[config.mk]
export PLATFORM = ihp-sg13g2
export DESIGN_NAME = apb_audio_play_ctrl_flat
export DESIGN_NICKNAME = d
export VERILOG_FILES = /design/src/rtl/apb_audio_play_ctrl_pkg.sv /design/src/rtl/apb_audio_play_ctrl_if.sv /design/src/rtl/audio_seg_queue.sv /design/src/rtl/apb_audio_play_ctrl.sv /design/src/flat_wrapper.sv
export SDC_FILE = /design/constraint.sdc
export NUM_CORES = 1
export LEC_CHECK = 0
export ABC_AREA = 1
export BUFFER_PORTS_ARGS = -buffer_cell sg13g2_buf_2
export CELL_PAD_IN_SITES_DETAIL_PLACEMENT = 0
export CELL_PAD_IN_SITES_GLOBAL_PLACEMENT = 1
export CORE_MARGIN = 22
export CORE_UTILIZATION = 30
export CTS_CLUSTER_SIZE = 7
export DETAILED_ROUTE_END_ITERATION = 16
export GPL_TIMING_DRIVEN = 0
export MAX_ROUTING_LAYER = Metal4
export PLACE_DENSITY = 0.55
export SYNTH_ARGS = -nofsm -noshare
export SYNTH_HDL_FRONTEND = slang
export SYNTH_SLANG_ARGS = --single-unit
[constraint.sdc]
create_clock -name amba_clk -period 2 [get_ports amba_clk]
set_input_delay 0.3 -clock amba_clk [delete_from_list [all_inputs] [get_ports amba_clk]]
set_output_delay 0.3 -clock amba_clk [all_outputs]
set_load 0.02 [all_outputs]
[src/rtl/apb_audio_play_ctrl_pkg.sv]
// rtl/apb_audio_play_ctrl_pkg.sv - register map, bit indices and FSM encoding for the audio play controller
package apb_audio_play_ctrl_pkg;

    localparam logic [2:0] REG_CTRL     = 3'd0;
    localparam logic [2:0] REG_STAT     = 3'd1;
    localparam logic [2:0] REG_SEG_BASE = 3'd2;
    localparam logic [2:0] REG_SEG_LEN  = 3'd3;
    localparam logic [2:0] REG_ITR_EN   = 3'd4;
    localparam logic [2:0] REG_ITR_STS  = 3'd5;

    localparam int CTRL_RUN      = 0;
    localparam int CTRL_ABORT    = 1;
    localparam int CTRL_LOOP     = 2;
    localparam int CTRL_RATE_LSB = 4;

    localparam int ITR_SEG_DONE = 0;
    localparam int ITR_ALL_DONE = 1;
    localparam int ITR_FIFO_OVF = 2;
    localparam int ITR_GLOBAL   = 8;

    localparam int SEG_W = 24;

    typedef enum logic [1:0] {
        ST_IDLE       = 2'd0,
        ST_ISSUE      = 2'd1,
        ST_WAIT       = 2'd2,
        ST_ABORT_WAIT = 2'd3
    } play_state_e;

    typedef struct packed {
        logic [SEG_W-1:0] base;
        logic [SEG_W-1:0] len;
    } seg_t;

endpackage

[src/rtl/apb_audio_play_ctrl_if.sv]
// rtl/apb_audio_play_ctrl_if.sv - APB register bus bundle for the audio play controller
interface apb_audio_play_ctrl_if;
    logic [31:0] paddr;
    logic        psel;
    logic        penable;
    logic        pwrite;
    logic [31:0] pwdata;
    logic        pready;
    logic [31:0] prdata;
    logic        pslverr;

    modport master (
        output paddr, psel, penable, pwrite, pwdata,
        input  pready, prdata, pslverr
    );

    modport slave (
        input  paddr, psel, penable, pwrite, pwdata,
        output pready, prdata, pslverr
    );
endinterface

[src/rtl/audio_seg_queue.sv]
// rtl/audio_seg_queue.sv - register-based segment FIFO with flush and simultaneous push/pop
module audio_seg_queue #(
    parameter int depth = 4,
    parameter int width = 48
) (
    input  logic                   clk,
    input  logic                   rst_n,
    input  logic                   push,
    input  logic [width-1:0]       push_data,
    input  logic                   pop,
    input  logic                   flush,
    output logic [width-1:0]       head_data,
    output logic [$clog2(depth):0] count,
    output logic                   full,
    output logic                   empty
);
    localparam int aw = $clog2(depth);

    logic [width-1:0] mem [depth];
    logic [aw-1:0]    rd_ptr;
    logic [aw-1:0]    wr_ptr;
    logic             do_push;
    logic             do_pop;

    assign empty     = (count == '0);
    assign full      = (count == (aw+1)'(depth));
    assign head_data = mem[rd_ptr];
    assign do_pop    = pop & ~empty;
    // A full queue still takes a push when the head leaves in the same cycle (loop re-queue).
    assign do_push   = push & (~full | do_pop);

    always_ff @(posedge clk or negedge rst_n) begin
        if (!rst_n) begin
            rd_ptr <= '0;
            wr_ptr <= '0;
            count  <= '0;
        end else if (flush) begin
            rd_ptr <= '0;
            wr_ptr <= '0;
            count  <= '0;
        end else begin
            if (do_push) wr_ptr <= wr_ptr + aw'(1);
            if (do_pop)  rd_ptr <= rd_ptr + aw'(1);
            count <= count + (aw+1)'(do_push) - (aw+1)'(do_pop);
        end
    end

    always_ff @(posedge clk) begin
        if (do_push && !flush) mem[wr_ptr] <= push_data;
    end
endmodule

[src/rtl/apb_audio_play_ctrl.sv]
// rtl/apb_audio_play_ctrl.sv - APB front-end queueing flash audio segments and issuing them to the DMA
module apb_audio_play_ctrl
    import apb_audio_play_ctrl_pkg::*;
#(
    parameter int         seg_queue_depth        = 4,
    parameter logic [2:0] init_audio_sample_rate = 3'd3
) (
    input  logic                  amba_clk,
    input  logic                  amba_resetn,
    apb_audio_play_ctrl_if.slave  apb,
    output logic [2:0]            audio_sample_rate,
    output logic                  dma_req,
    output logic                  dma_abort,
    output logic [SEG_W-1:0]      flash_rd_baseaddr,
    output logic [SEG_W-1:0]      flash_rd_bytes_n,
    input  logic                  dma_done,
    input  logic                  dma_idle,
    input  logic                  spi_tx_fifo_wt_ovf,
    input  logic                  spi_rx_fifo_wt_ovf,
    output logic                  itr
);
    localparam int CW = $clog2(seg_queue_depth) + 1;

    play_state_e      state;
    play_state_e      state_next;
    logic             run;
    logic             loop_en;
    logic [SEG_W-1:0] seg_base;
    logic             itr_global;
    logic [2:0]       itr_en;
    logic [2:0]       itr_sts;
    logic             tx_ovf_q;
    logic             rx_ovf_q;

    logic [2:0]       reg_idx;
    logic             apb_wr;
    logic             apb_rd;
    logic             wr_ctrl;
    logic             wr_seg_len;
    logic             abort_req;
    logic             pop_evt;
    logic             loop_push;
    logic             seg_ok;
    logic             apb_push;
    logic             all_done_evt;
    logic             ovf_evt;
    logic [2:0]       sts_clr;
    logic [31:0]      rdata;

    seg_t             q_head;
    seg_t             q_push_data;
    logic [CW-1:0]    q_count;
    logic             q_full;
    logic             q_empty;

    logic             unused_apb_bits;

    assign reg_idx    = apb.paddr[4:2];
    assign apb_wr     = apb.psel & apb.penable & apb.pwrite;
    assign apb_rd     = apb.psel & apb.penable & ~apb.pwrite;
    assign wr_ctrl    = apb_wr & (reg_idx == REG_CTRL);
    assign wr_seg_len = apb_wr & (reg_idx == REG_SEG_LEN);
    assign abort_req  = wr_ctrl & apb.pwdata[CTRL_ABORT];

    // Abort pre-empts a same-cycle completion: nothing is popped and seg_done stays clear.
    assign pop_evt   = (state == ST_WAIT) & dma_done & ~abort_req;
    assign loop_push = pop_evt & loop_en;

    // Fullness is judged before any same-cycle pop; the loop re-queue owns the single push slot.
    assign seg_ok       = (apb.pwdata[SEG_W-1:0] >= SEG_W'(2)) & ~q_full & ~loop_push;
    assign apb_push     = wr_seg_len & seg_ok;
    assign all_done_evt = pop_evt & ~loop_en & ~apb_push & (q_count == CW'(1));
    assign ovf_evt      = (spi_tx_fifo_wt_ovf & ~tx_ovf_q) | (spi_rx_fifo_wt_ovf & ~rx_ovf_q);
    assign sts_clr      = (apb_wr && reg_idx == REG_ITR_STS) ? apb.pwdata[2:0] : 3'b000;

    assign q_push_data = loop_push ? q_head : seg_t'({seg_base, apb.pwdata[SEG_W-1:0]});

    audio_seg_queue #(
        .depth (seg_queue_depth),
        .width (2 * SEG_W)
    ) u_seg_queue (
        .clk       (amba_clk),
        .rst_n     (amba_resetn),
        .push      (loop_push | apb_push),
        .push_data (q_push_data),
        .pop       (pop_evt),
        .flush     (abort_req),
        .head_data (q_head),
        .count     (q_count),
        .full      (q_full),
        .empty     (q_empty)
    );

    always_comb begin
        state_next = state;
        if (abort_req) begin
            state_next = ST_ABORT_WAIT;
        end else begin
            case (state)
                ST_IDLE:       if (run && !q_empty && dma_idle) state_next = ST_ISSUE;
                ST_ISSUE:      state_next = ST_WAIT;
                ST_WAIT:       if (pop_evt) state_next = ST_IDLE;
                ST_ABORT_WAIT: if (dma_idle) state_next = ST_IDLE;
                default:       state_next = ST_IDLE;
            endcase
        end
    end

    always_ff @(posedge amba_clk or negedge amba_resetn) begin
        if (!amba_resetn) begin
            state             <= ST_IDLE;
            run               <= 1'b0;
            loop_en           <= 1'b0;
            audio_sample_rate <= init_audio_sample_rate;
            seg_base          <= '0;
            itr_global        <= 1'b0;
            itr_en            <= 3'b000;
            itr_sts           <= 3'b000;
            itr               <= 1'b0;
            dma_req           <= 1'b0;
            dma_abort         <= 1'b0;
            flash_rd_baseaddr <= '0;
            flash_rd_bytes_n  <= '0;
            tx_ovf_q          <= 1'b0;
            rx_ovf_q          <= 1'b0;
        end else begin
            state     <= state_next;
            dma_req   <= (state_next == ST_ISSUE);
            dma_abort <= abort_req;
            if (state_next == ST_ISSUE) begin
                flash_rd_baseaddr <= q_head.base;
                flash_rd_bytes_n  <= q_head.len;
            end
            if (wr_ctrl) begin
                loop_en           <= apb.pwdata[CTRL_LOOP];
                audio_sample_rate <= apb.pwdata[CTRL_RATE_LSB +: 3];
            end
            if (abort_req || all_done_evt) run <= 1'b0;
            else if (wr_ctrl)              run <= apb.pwdata[CTRL_RUN];
            if (apb_wr && reg_idx == REG_SEG_BASE) seg_base <= apb.pwdata[SEG_W-1:0];
            if (apb_wr && reg_idx == REG_ITR_EN) begin
                itr_global <= apb.pwdata[ITR_GLOBAL];
                itr_en     <= apb.pwdata[2:0];
            end
            tx_ovf_q <= spi_tx_fifo_wt_ovf;
            rx_ovf_q <= spi_rx_fifo_wt_ovf;
            // Sticky set is OR-ed after the clear so a same-cycle event survives W1C.
            itr_sts  <= (itr_sts & ~sts_clr) | {ovf_evt, all_done_evt, pop_evt};
            itr      <= itr_global & |(itr_sts & itr_en);
        end
    end

    always_comb begin
        rdata = '0;
        if (apb_rd) begin
            case (reg_idx)
                REG_CTRL: begin
                    rdata[CTRL_RUN]              = run;
                    rdata[CTRL_LOOP]             = loop_en;
                    rdata[CTRL_RATE_LSB +: 3]    = audio_sample_rate;
                end
                REG_STAT: begin
                    rdata[0]   = (state != ST_IDLE);
                    rdata[1]   = dma_idle;
                    rdata[5:2] = 4'(q_count);
                    rdata[6]   = q_full;
                end
                REG_SEG_BASE: rdata[SEG_W-1:0] = seg_base;
                REG_ITR_EN: begin
                    rdata[ITR_GLOBAL] = itr_global;
                    rdata[2:0]        = itr_en;
                end
                REG_ITR_STS: rdata[2:0] = itr_sts;
                default:     rdata = '0;
            endcase
        end
    end

    assign apb.prdata  = rdata;
    assign apb.pready  = 1'b1;
    assign apb.pslverr = wr_seg_len & ~seg_ok;

    assign unused_apb_bits = ^{apb.paddr[31:5], apb.paddr[1:0], apb.pwdata[31:24]};
endmodule

[src/flat_wrapper.sv]
// flat-port wrapper written by rule: the top's interface ports become plain ports
module apb_audio_play_ctrl_flat import apb_audio_play_ctrl_pkg::*;
#(
    parameter int         seg_queue_depth        = 4,
    parameter logic [2:0] init_audio_sample_rate = 3'd3
)
  (amba_clk, amba_resetn, audio_sample_rate, dma_req, dma_abort, flash_rd_baseaddr, flash_rd_bytes_n, dma_done, dma_idle, spi_tx_fifo_wt_ovf, spi_rx_fifo_wt_ovf, itr, apb_paddr, apb_psel, apb_penable, apb_pwrite, apb_pwdata, apb_pready, apb_prdata, apb_pslverr);
  apb_audio_play_ctrl_if apb_i ();
  input  logic amba_clk;
  input  logic amba_resetn;
  output logic [2:0] audio_sample_rate;
  output logic dma_req;
  output logic dma_abort;
  output logic [SEG_W-1:0] flash_rd_baseaddr;
  output logic [SEG_W-1:0] flash_rd_bytes_n;
  input  logic dma_done;
  input  logic dma_idle;
  input  logic spi_tx_fifo_wt_ovf;
  input  logic spi_rx_fifo_wt_ovf;
  output logic itr;
  input wire logic [$bits(apb_i.paddr)-1:0] apb_paddr;
  input wire logic [$bits(apb_i.psel)-1:0] apb_psel;
  input wire logic [$bits(apb_i.penable)-1:0] apb_penable;
  input wire logic [$bits(apb_i.pwrite)-1:0] apb_pwrite;
  input wire logic [$bits(apb_i.pwdata)-1:0] apb_pwdata;
  output wire logic [$bits(apb_i.pready)-1:0] apb_pready;
  output wire logic [$bits(apb_i.prdata)-1:0] apb_prdata;
  output wire logic [$bits(apb_i.pslverr)-1:0] apb_pslverr;
  assign apb_i.paddr = apb_paddr;
  assign apb_i.psel = apb_psel;
  assign apb_i.penable = apb_penable;
  assign apb_i.pwrite = apb_pwrite;
  assign apb_i.pwdata = apb_pwdata;
  assign apb_pready = apb_i.pready;
  assign apb_prdata = apb_i.prdata;
  assign apb_pslverr = apb_i.pslverr;
  apb_audio_play_ctrl #(.seg_queue_depth(seg_queue_depth), .init_audio_sample_rate(init_audio_sample_rate)) u_core (.amba_clk(amba_clk), .amba_resetn(amba_resetn), .apb(apb_i), .audio_sample_rate(audio_sample_rate), .dma_req(dma_req), .dma_abort(dma_abort), .flash_rd_baseaddr(flash_rd_baseaddr), .flash_rd_bytes_n(flash_rd_bytes_n), .dma_done(dma_done), .dma_idle(dma_idle), .spi_tx_fifo_wt_ovf(spi_tx_fifo_wt_ovf), .spi_rx_fifo_wt_ovf(spi_rx_fifo_wt_ovf), .itr(itr));
endmodule
==> reports/metrics.yaml, run 1 <==
run_status:
  status: "finished clean"
timing:
  grt_setup_unrepaired: "false"
  slew_violations: 0
  slew_headroom: 0.826
  drv_fanout: 0
  clock.fmax_mhz: 527
  fin_hold_ws_ns: 0.117
  tightest_slew_ns: 0.436
  period_minus_slack_ns: 1.90
  finalSetupViolCount: 0
  fin_ws_ns: 0.104
  fin_skew_ns: 0.00811
  tns_ns: 0
  post-route-period-util: 0.948
  finalHoldViolCount: 0
global_route:
  grt_pass1_wl_mm: 92.6
  antenna_found_initial: 1
  grt_pass1_vias: 10929
  grt_use_total: 0.108
  grt_start_max_net_pins: 9
  grt-ovfl-total: 0
floorplanning:
  die_h_um: 331
  dieArea_mm2: 0.109
  die_w_um: 331
  num_rows: 75
  core_region_area_mm2: 0.0812
  taps: 0
  start_util: 0.304
  ios: 161
clocking:
  clkTransAtPathRegs_ns: 0.02
  htreeDepth: 3
  clk_latency_ns: 0.28
  cts_tree: "built"
  hold_buffers: 0
  clkSinkCount: 290
  max-clock-path-buffers: 3
  cts_inserted_buffers: 51
  cts_root_buf: "buf_16"
final_layout:
  nNetsFinal: 1767
  seq_area_mm2: 0.0142
  final_util: 0.377
  layout-area-overhead-vs-synth_pct: 24.0
  multi_input_area_mm2: 0.00913
  n_antenna_cell: 0
  drive_gt1_frac: 0.145
  fillerInstances: 5070
routing:
  dr.pass1.iters: 5
  finalWirelength_mm: 65.7
  wire_per_inst_um: 38.7
  antenna_left: 0
  vias: 10081
  vias_per_cell: 5.93
  drc: 0
  drt-initial-drc-count: 498
setup_path:
  cp_max_fo: 8
  arrival_ns: 2.05
  start_kind: "input port"
  r2r_start: "u_core.u_seg_queue.count[1]"
  reg2reg_slack_ns: 0.16
  timing.rr.end: "u_core.u_seg_queue.mem[3][40]"
  cp_data_required_time_ns: 2.15
  path_class: "in2reg"
  end_kind: "flop"
  rr_worst_depth: 12
yosys:
  ys_seq_area_frac: 0.576
  yosysWarnings: 1
  synth_top_area_cell: "dfrbpq_1"
  netlist.area_leader.share: 0.576
  postSynthCellCount: 1230
  synth_common_cells: "290 x dfrbpq_1, 247 x mux2_1, 197 x nand2_1"
  ys_top_cells_by_area: "dfrbpq_1 58%, mux2_1 18%, nand2_1 5.8%"
  ys_types: 31
  synth_seq_cells: 290
  yosysMostFrequentCell: "dfrbpq_1"
  syn_area_per_cell_um2: 20.0
  ys.flop_type: "dfrbpq_1"
  synth_area_mm2: 0.0247
hold_path:
  hold_path_end: "u_core.tx_ovf_q"
  hold_class: "in2reg"
  hold-path-cell-count: 1
  hold_start: "spi_tx_fifo_wt_ovf"
power_and_ir_drop:
  p_per_area_mw_per_mm2: 651
  peakVddDrop_v: 0.00972
  leakage_uw: 3.34
  total_power_uw: 19900
place:
  dp_slack_ns: -0.803
  numPortBuffers: 113
  routabilityCongestion: 0.594
  dp_hpwl_mm: 51.4
flow_run:
  maxCapViolations: 0
[worst max path at each step]
stage | from | end | slack, ns | cells after the start
2_1_floorplan | apb_paddr[3] | u_core.u_seg_queue.mem[1][31] | 0.41 | 13
3_3_place_gp | apb_pwrite | u_core.flash_rd_bytes_n[1] | -0.18 | 14
3_5_place_dp | apb_penable | u_core.u_seg_queue.mem[1][34] | -0.80 | 14
4_1_cts | apb_paddr[4] | apb_pslverr | -0.01 | 12
5_1_grt | apb_penable | u_core.u_seg_queue.mem[3][41] | 0.01 | 17
6_report | apb_penable | u_core.u_seg_queue.mem[3][40] | 0.10 | 17
[area by class of cell]
class,instances,share of cell area
Buffer,91,0.0322
Sequential cell,290,0.464
Inverter,64,0.0115
Multi-Input combinational cell,781,0.298
Tie cell,201,0.0477
Clock buffer,57,0.0845
Timing Repair Buffer,214,0.0609
Clock inverter,1,0.000356
[kinds of logic (layout without fill, tap and decap cells)]
group,after synthesis,count (layout),synth area share
simple gates,286,286,0.0902
other cells,2,201,0.000589
mux,247,247,0.182
buf+inv,157,427,0.0544
compound gates,246,246,0.0957
xor+xnor,2,2,0.00118
flops,290,290,0.576
[registers in the layout, indices dropped and copies added (netlist names)]
register,flops
u_core.itr,1
u_core.flash_rd_baseaddr,24
u_core.loop_en,1
u_core.flash_rd_bytes_n,24
u_core.dma_req,1
u_core.u_seg_queue.wr_ptr,2
u_core.u_seg_queue.rd_ptr,2
u_core.u_seg_queue.mem,192
u_core.u_seg_queue.count,3
u_core.itr_global,1
u_core.itr_en,3
u_core.seg_base,24
u_core.audio_sample_rate,3
u_core.run,1
u_core.dma_abort,1
u_core.rx_ovf_q,1
u_core.tx_ovf_q,1
u_core.state,2
u_core.itr_sts,3
[cell usage in the layout (no fill, tap or decap), drive strengths merged]
cell type  instances
o21ai             80
nor2b             10
nor2              31
nand2b             2
nor3              30
dfrbpq           290
mux2             247
tielo              8
inv               65
nand3              8
a21oi            105
nand2            199
xor2               1
or2                2
buf              362
and3               2
tiehi            193
a221oi             2
and2               2
a22oi             59
xnor2              1
[repair_timing]
item / in CTS / in global routing
pin swaps: 4 / 3
endpoints found under the setup margin: 124 / 112
resized for setup: 25 / 14
setup buffers: 6 / 2
cloned: 0 / 0
[metrics by stage]
| stage | area [um2] | cells |
|---|---|---|
| 2_1_floorplan | 26100 | 1429 |
| 4_1_cts | 30500 | 1699 |
| 5_1_grt | 30600 | 1699 |
| 6_report | 30600 | 1699 |
| 3_3_place_gp | 27100 | 1542 |
| 3_5_place_dp | 27800 | 1635 |
[layer usage]
layer   global-route usage  routed length [um]  vias up
Metal2               0.186               33800     4724
Metal3               0.131               30600      155
Metal4             0.00157                1270        0
Metal1                   -                   -     5202
Metal5                   -                   0        -
[report_power, final]
group / internal (uW) / total [uW] / switching (uW)
Clock: 4140 / 6090 / 1950
Combinational: 1420 / 3740 / 2320
Sequential: 9600 / 10100 / 488
[critical path, cell delays in order]
cell	delay, ns
buf_2	0.06
nand2_1	0.05
nor2_2	0.04
buf_8	0.08
nand3_1	0.05
buf_4	0.12
nand3_1	0.12
nor2b_2	0.10
a21oi_2	0.09
nor2b_2	0.10
and2_1	0.11
buf_4	0.11
buf_8	0.09
buf_4	0.16
buf_16	0.11
buf_2	0.16
mux2_1	0.20
Note: power is estimated with default switching activity, not from simulation.
==> run 2, diff against run 1 <==
- clock period: 2 -> 1.9 ns (I/O delays scaled with it)
==> run 2 against run 1 <==
Utilization grew 0.13 points; clock power grew 5.3%; critical path depth decreased by 3; count of clock-buffer cells in the layout is the same; sequential power is 5% higher; critical path type is now in2out; largest cell class unchanged; highest routed layer unchanged.
==> reports/metrics.yaml, run 2 (synthesis results as in run 1) <==
flow_run:
  maxCapViolations: 0  # unchanged
final_layout:
  nNetsFinal: 1768  # was 1767
  final_util: 0.378  # was 0.377
  final_common_cell: "dfrbpq_1"  # unchanged
  drive_gt1_frac: 0.151  # was 0.145
  largest_register: "u_core.u_seg_queue.mem"  # unchanged
  mostFrequentLayoutCells: "289 x dfrbpq_1, 247 x mux2_1, 197 x nand2_1"  # was 290 x dfrbpq_1, 247 x mux2_1, 197 x nand2_1
  n_antenna_cell: 0  # unchanged
  largest_reg_flops: 192  # unchanged
  layout-area-overhead-vs-synth_pct: 24.5  # was 24.0%
  final_cell_area_mm2: 0.0307  # was 0.0306 mm2
routing:
  antenna_left: 0  # unchanged
  vias: 10120  # was 10081
  dr.pass1.iters: 5  # unchanged
  wire_per_inst_um: 38.7  # about the same
  vias_per_cell: 5.95  # was 5.93
  drc: 0  # unchanged
  finalWirelength_mm: 65.8  # was 65.7 mm
  drt-initial-drc-count: 465  # was 498
place:
  numPortBuffers: 113  # unchanged
  dp_slack_ns: -0.888  # was -0.803 ns
  dp_hpwl_mm: 51.4  # unchanged
  post_dp_cell_area_mm2: 0.0278  # unchanged
  routabilityCongestion: 0.594  # unchanged
power_and_ir_drop:
  p_seq_frac: 0.506  # about the same
  p_int_uw: 16000  # was 15200 uW
  p_sw_uw: 5020  # was 4760 uW
  clock_power_share: 0.305  # was 0.306
  peakVddDrop_v: 0.0102  # was 0.00972 V
  leakage_uw: 3.34  # about the same
  p_comb_frac: 0.189  # was 0.188
  swShare: 0.239  # about the same
  p_per_area_mw_per_mm2: 684  # was 651 mW/mm2
setup_path:
  r2r_start: "u_core.u_seg_queue.count[1]"  # unchanged
  path_class: "in2out"  # was in2reg
  path_buf_inv: 7  # was 8
  start_kind: "input port"  # unchanged
  end_kind: "output pin"  # was flop
  cp_cell_sequence: "buf_2, nand2_1, nor2_2, buf_8, nand3_1, buf_4, nand3_1, nor2b_2, buf_4, buf_4, buf_4, nor2_1, nor2_2, buf_2"  # was buf_2, nand2_1, nor2_2, buf_8, nand3_1, buf_4, nand3_1, nor2b_2, a21oi_2, nor2b_2, and2_1, buf_4, buf_8, buf_4, buf_16, buf_2, mux2_1
  arrival_ns: 1.54  # was 2.05 ns
  slowest_delay_ns: 0.14  # was 0.20 ns
  cp_max_fo: 8  # unchanged
  critical_path.most_common_cell: "buf_4"  # unchanged
  cpLargestDelayFamily: "buffers and inverters"  # unchanged
  cp_data_required_time_ns: 1.62  # was 2.15 ns
  crit_start: "apb_penable"  # unchanged
  crit_slowest_cell: "buf_4"  # was mux2_1
global_route:
  antenna_found_initial: 1  # unchanged
  grt-ovfl-total: 0  # unchanged
  grt_pass1_vias: 10929  # unchanged
  grt_use_total: 0.109  # was 0.108
  grt_start_max_net_pins: 9  # unchanged
  grt_pass1_wl_mm: 92.6  # about the same
floorplanning:
  core_region_area_mm2: 0.0812  # unchanged
  die_h_um: 331  # unchanged
  taps: 0  # unchanged
  ios: 161  # unchanged
  dieArea_mm2: 0.109  # unchanged
  num_rows: 75  # unchanged
  die_w_um: 331  # unchanged
  start_util: 0.304  # unchanged
clocking:
  max-clock-path-buffers: 3  # unchanged
  clkSinkCount: 290  # unchanged
  cts_inserted_buffers: 51  # unchanged
  htreeDepth: 3  # unchanged
  clk_latency_ns: 0.28  # about the same
  cts_root_buf: "buf_16"  # unchanged
  clkTransAtPathRegs_ns: 0.02  # about the same
  cts_tree: "built"  # unchanged
timing:
  tightest_slew_ns: 0.433  # was 0.436 ns
  finalHoldViolCount: 0  # unchanged
  post-route-period-util: 0.959
  slew_violations: 0  # unchanged
  clock.fmax_mhz: 549
  fin_skew_ns: 0.00692  # was 0.00811 ns
  finalSetupViolCount: 0  # unchanged
  period_minus_slack_ns: 1.82
  grt_setup_unrepaired: "true"  # was false
  slew_headroom: 0.827  # was 0.826
  drv_fanout: 0  # unchanged
  fin_ws_ns: 0.0770  # was 0.104 ns
hold_path:
  hold_start: "spi_tx_fifo_wt_ovf"  # unchanged
  hold_class: "in2reg"  # unchanged
run_status:
  status: "finished clean"  # unchanged
[run 2: cell count changes in the layout (fill, tap and decap cells not counted), sizes merged]
cell | previous run | this run
buf | 362 | 363
[run 2: power groups by stage]
stage	Sequential, uW	Clock, uW	Combinational [uW]
after floorplan	10700	0	2160
after global routing	10700	6700	4430
after detailed placement	10700	0	4010
after CTS	10600	6480	4040
after global placement	10700	0	3820
final	10600	6410	3960
[run 2: layout make-up]
cell class / count / area [um2]
Tie cell: 201 / 1460
Buffer: 91 / 989
Clock buffer: 57 / 2590
Sequential cell: 290 / 14200
Timing Repair Buffer: 215 / 1940
Multi-Input combinational cell: 781 / 9140
Fill cell: 5067 / 50600
Clock inverter: 1 / 10.9
Inverter: 64 / 352
[run 2: path summary, 6_finish.rpt]
check	slack, ns	cells past startpoint	to
worst max-delay path	0.08	14	apb_pslverr
worst min-delay path	0.10	1	u_core.tx_ovf_q
worst max register to register	0.13	10	u_core.u_seg_queue.mem[0][3]
worst min register to register	0.29	2	u_core.audio_sample_rate[1]
max in group asynchronous	0.52	6	u_core.audio_sample_rate[0]
min in group asynchronous	0.40	2	u_core.flash_rd_bytes_n[3]
[run 2: per-stage QoR]
stage               setup TNS (ns)  cells  total power, uW  hold WS, ns
finish                           0   1700            21000        0.102
global route               -0.0303   1700            21900       0.0503
global placement            -37.66   1542            14500        0.278
floorplan                        0   1429            12800        0.268
CTS                       -0.00104   1700            21100       0.0542
detailed placement         -113.38   1635            14700        0.283
[run 2: what timing repair did]
item / in CTS / in global routing
hold buffers: 0 / 0
pin swaps: 4 / 3
resized for setup: 34 / 25
hold endpoints to repair: 0 / 0
setup buffers: 8 / 1
endpoints found under the setup margin: 208 / 144
[run 2: routing by layer]
layer	track usage	wire length [um]	vias to the layer above
Metal3	0.131	30600	170
Metal4	0.00157	1530	0
Metal2	0.187	33600	4745
Metal5	-	0	-
Metal1	-	-	5205
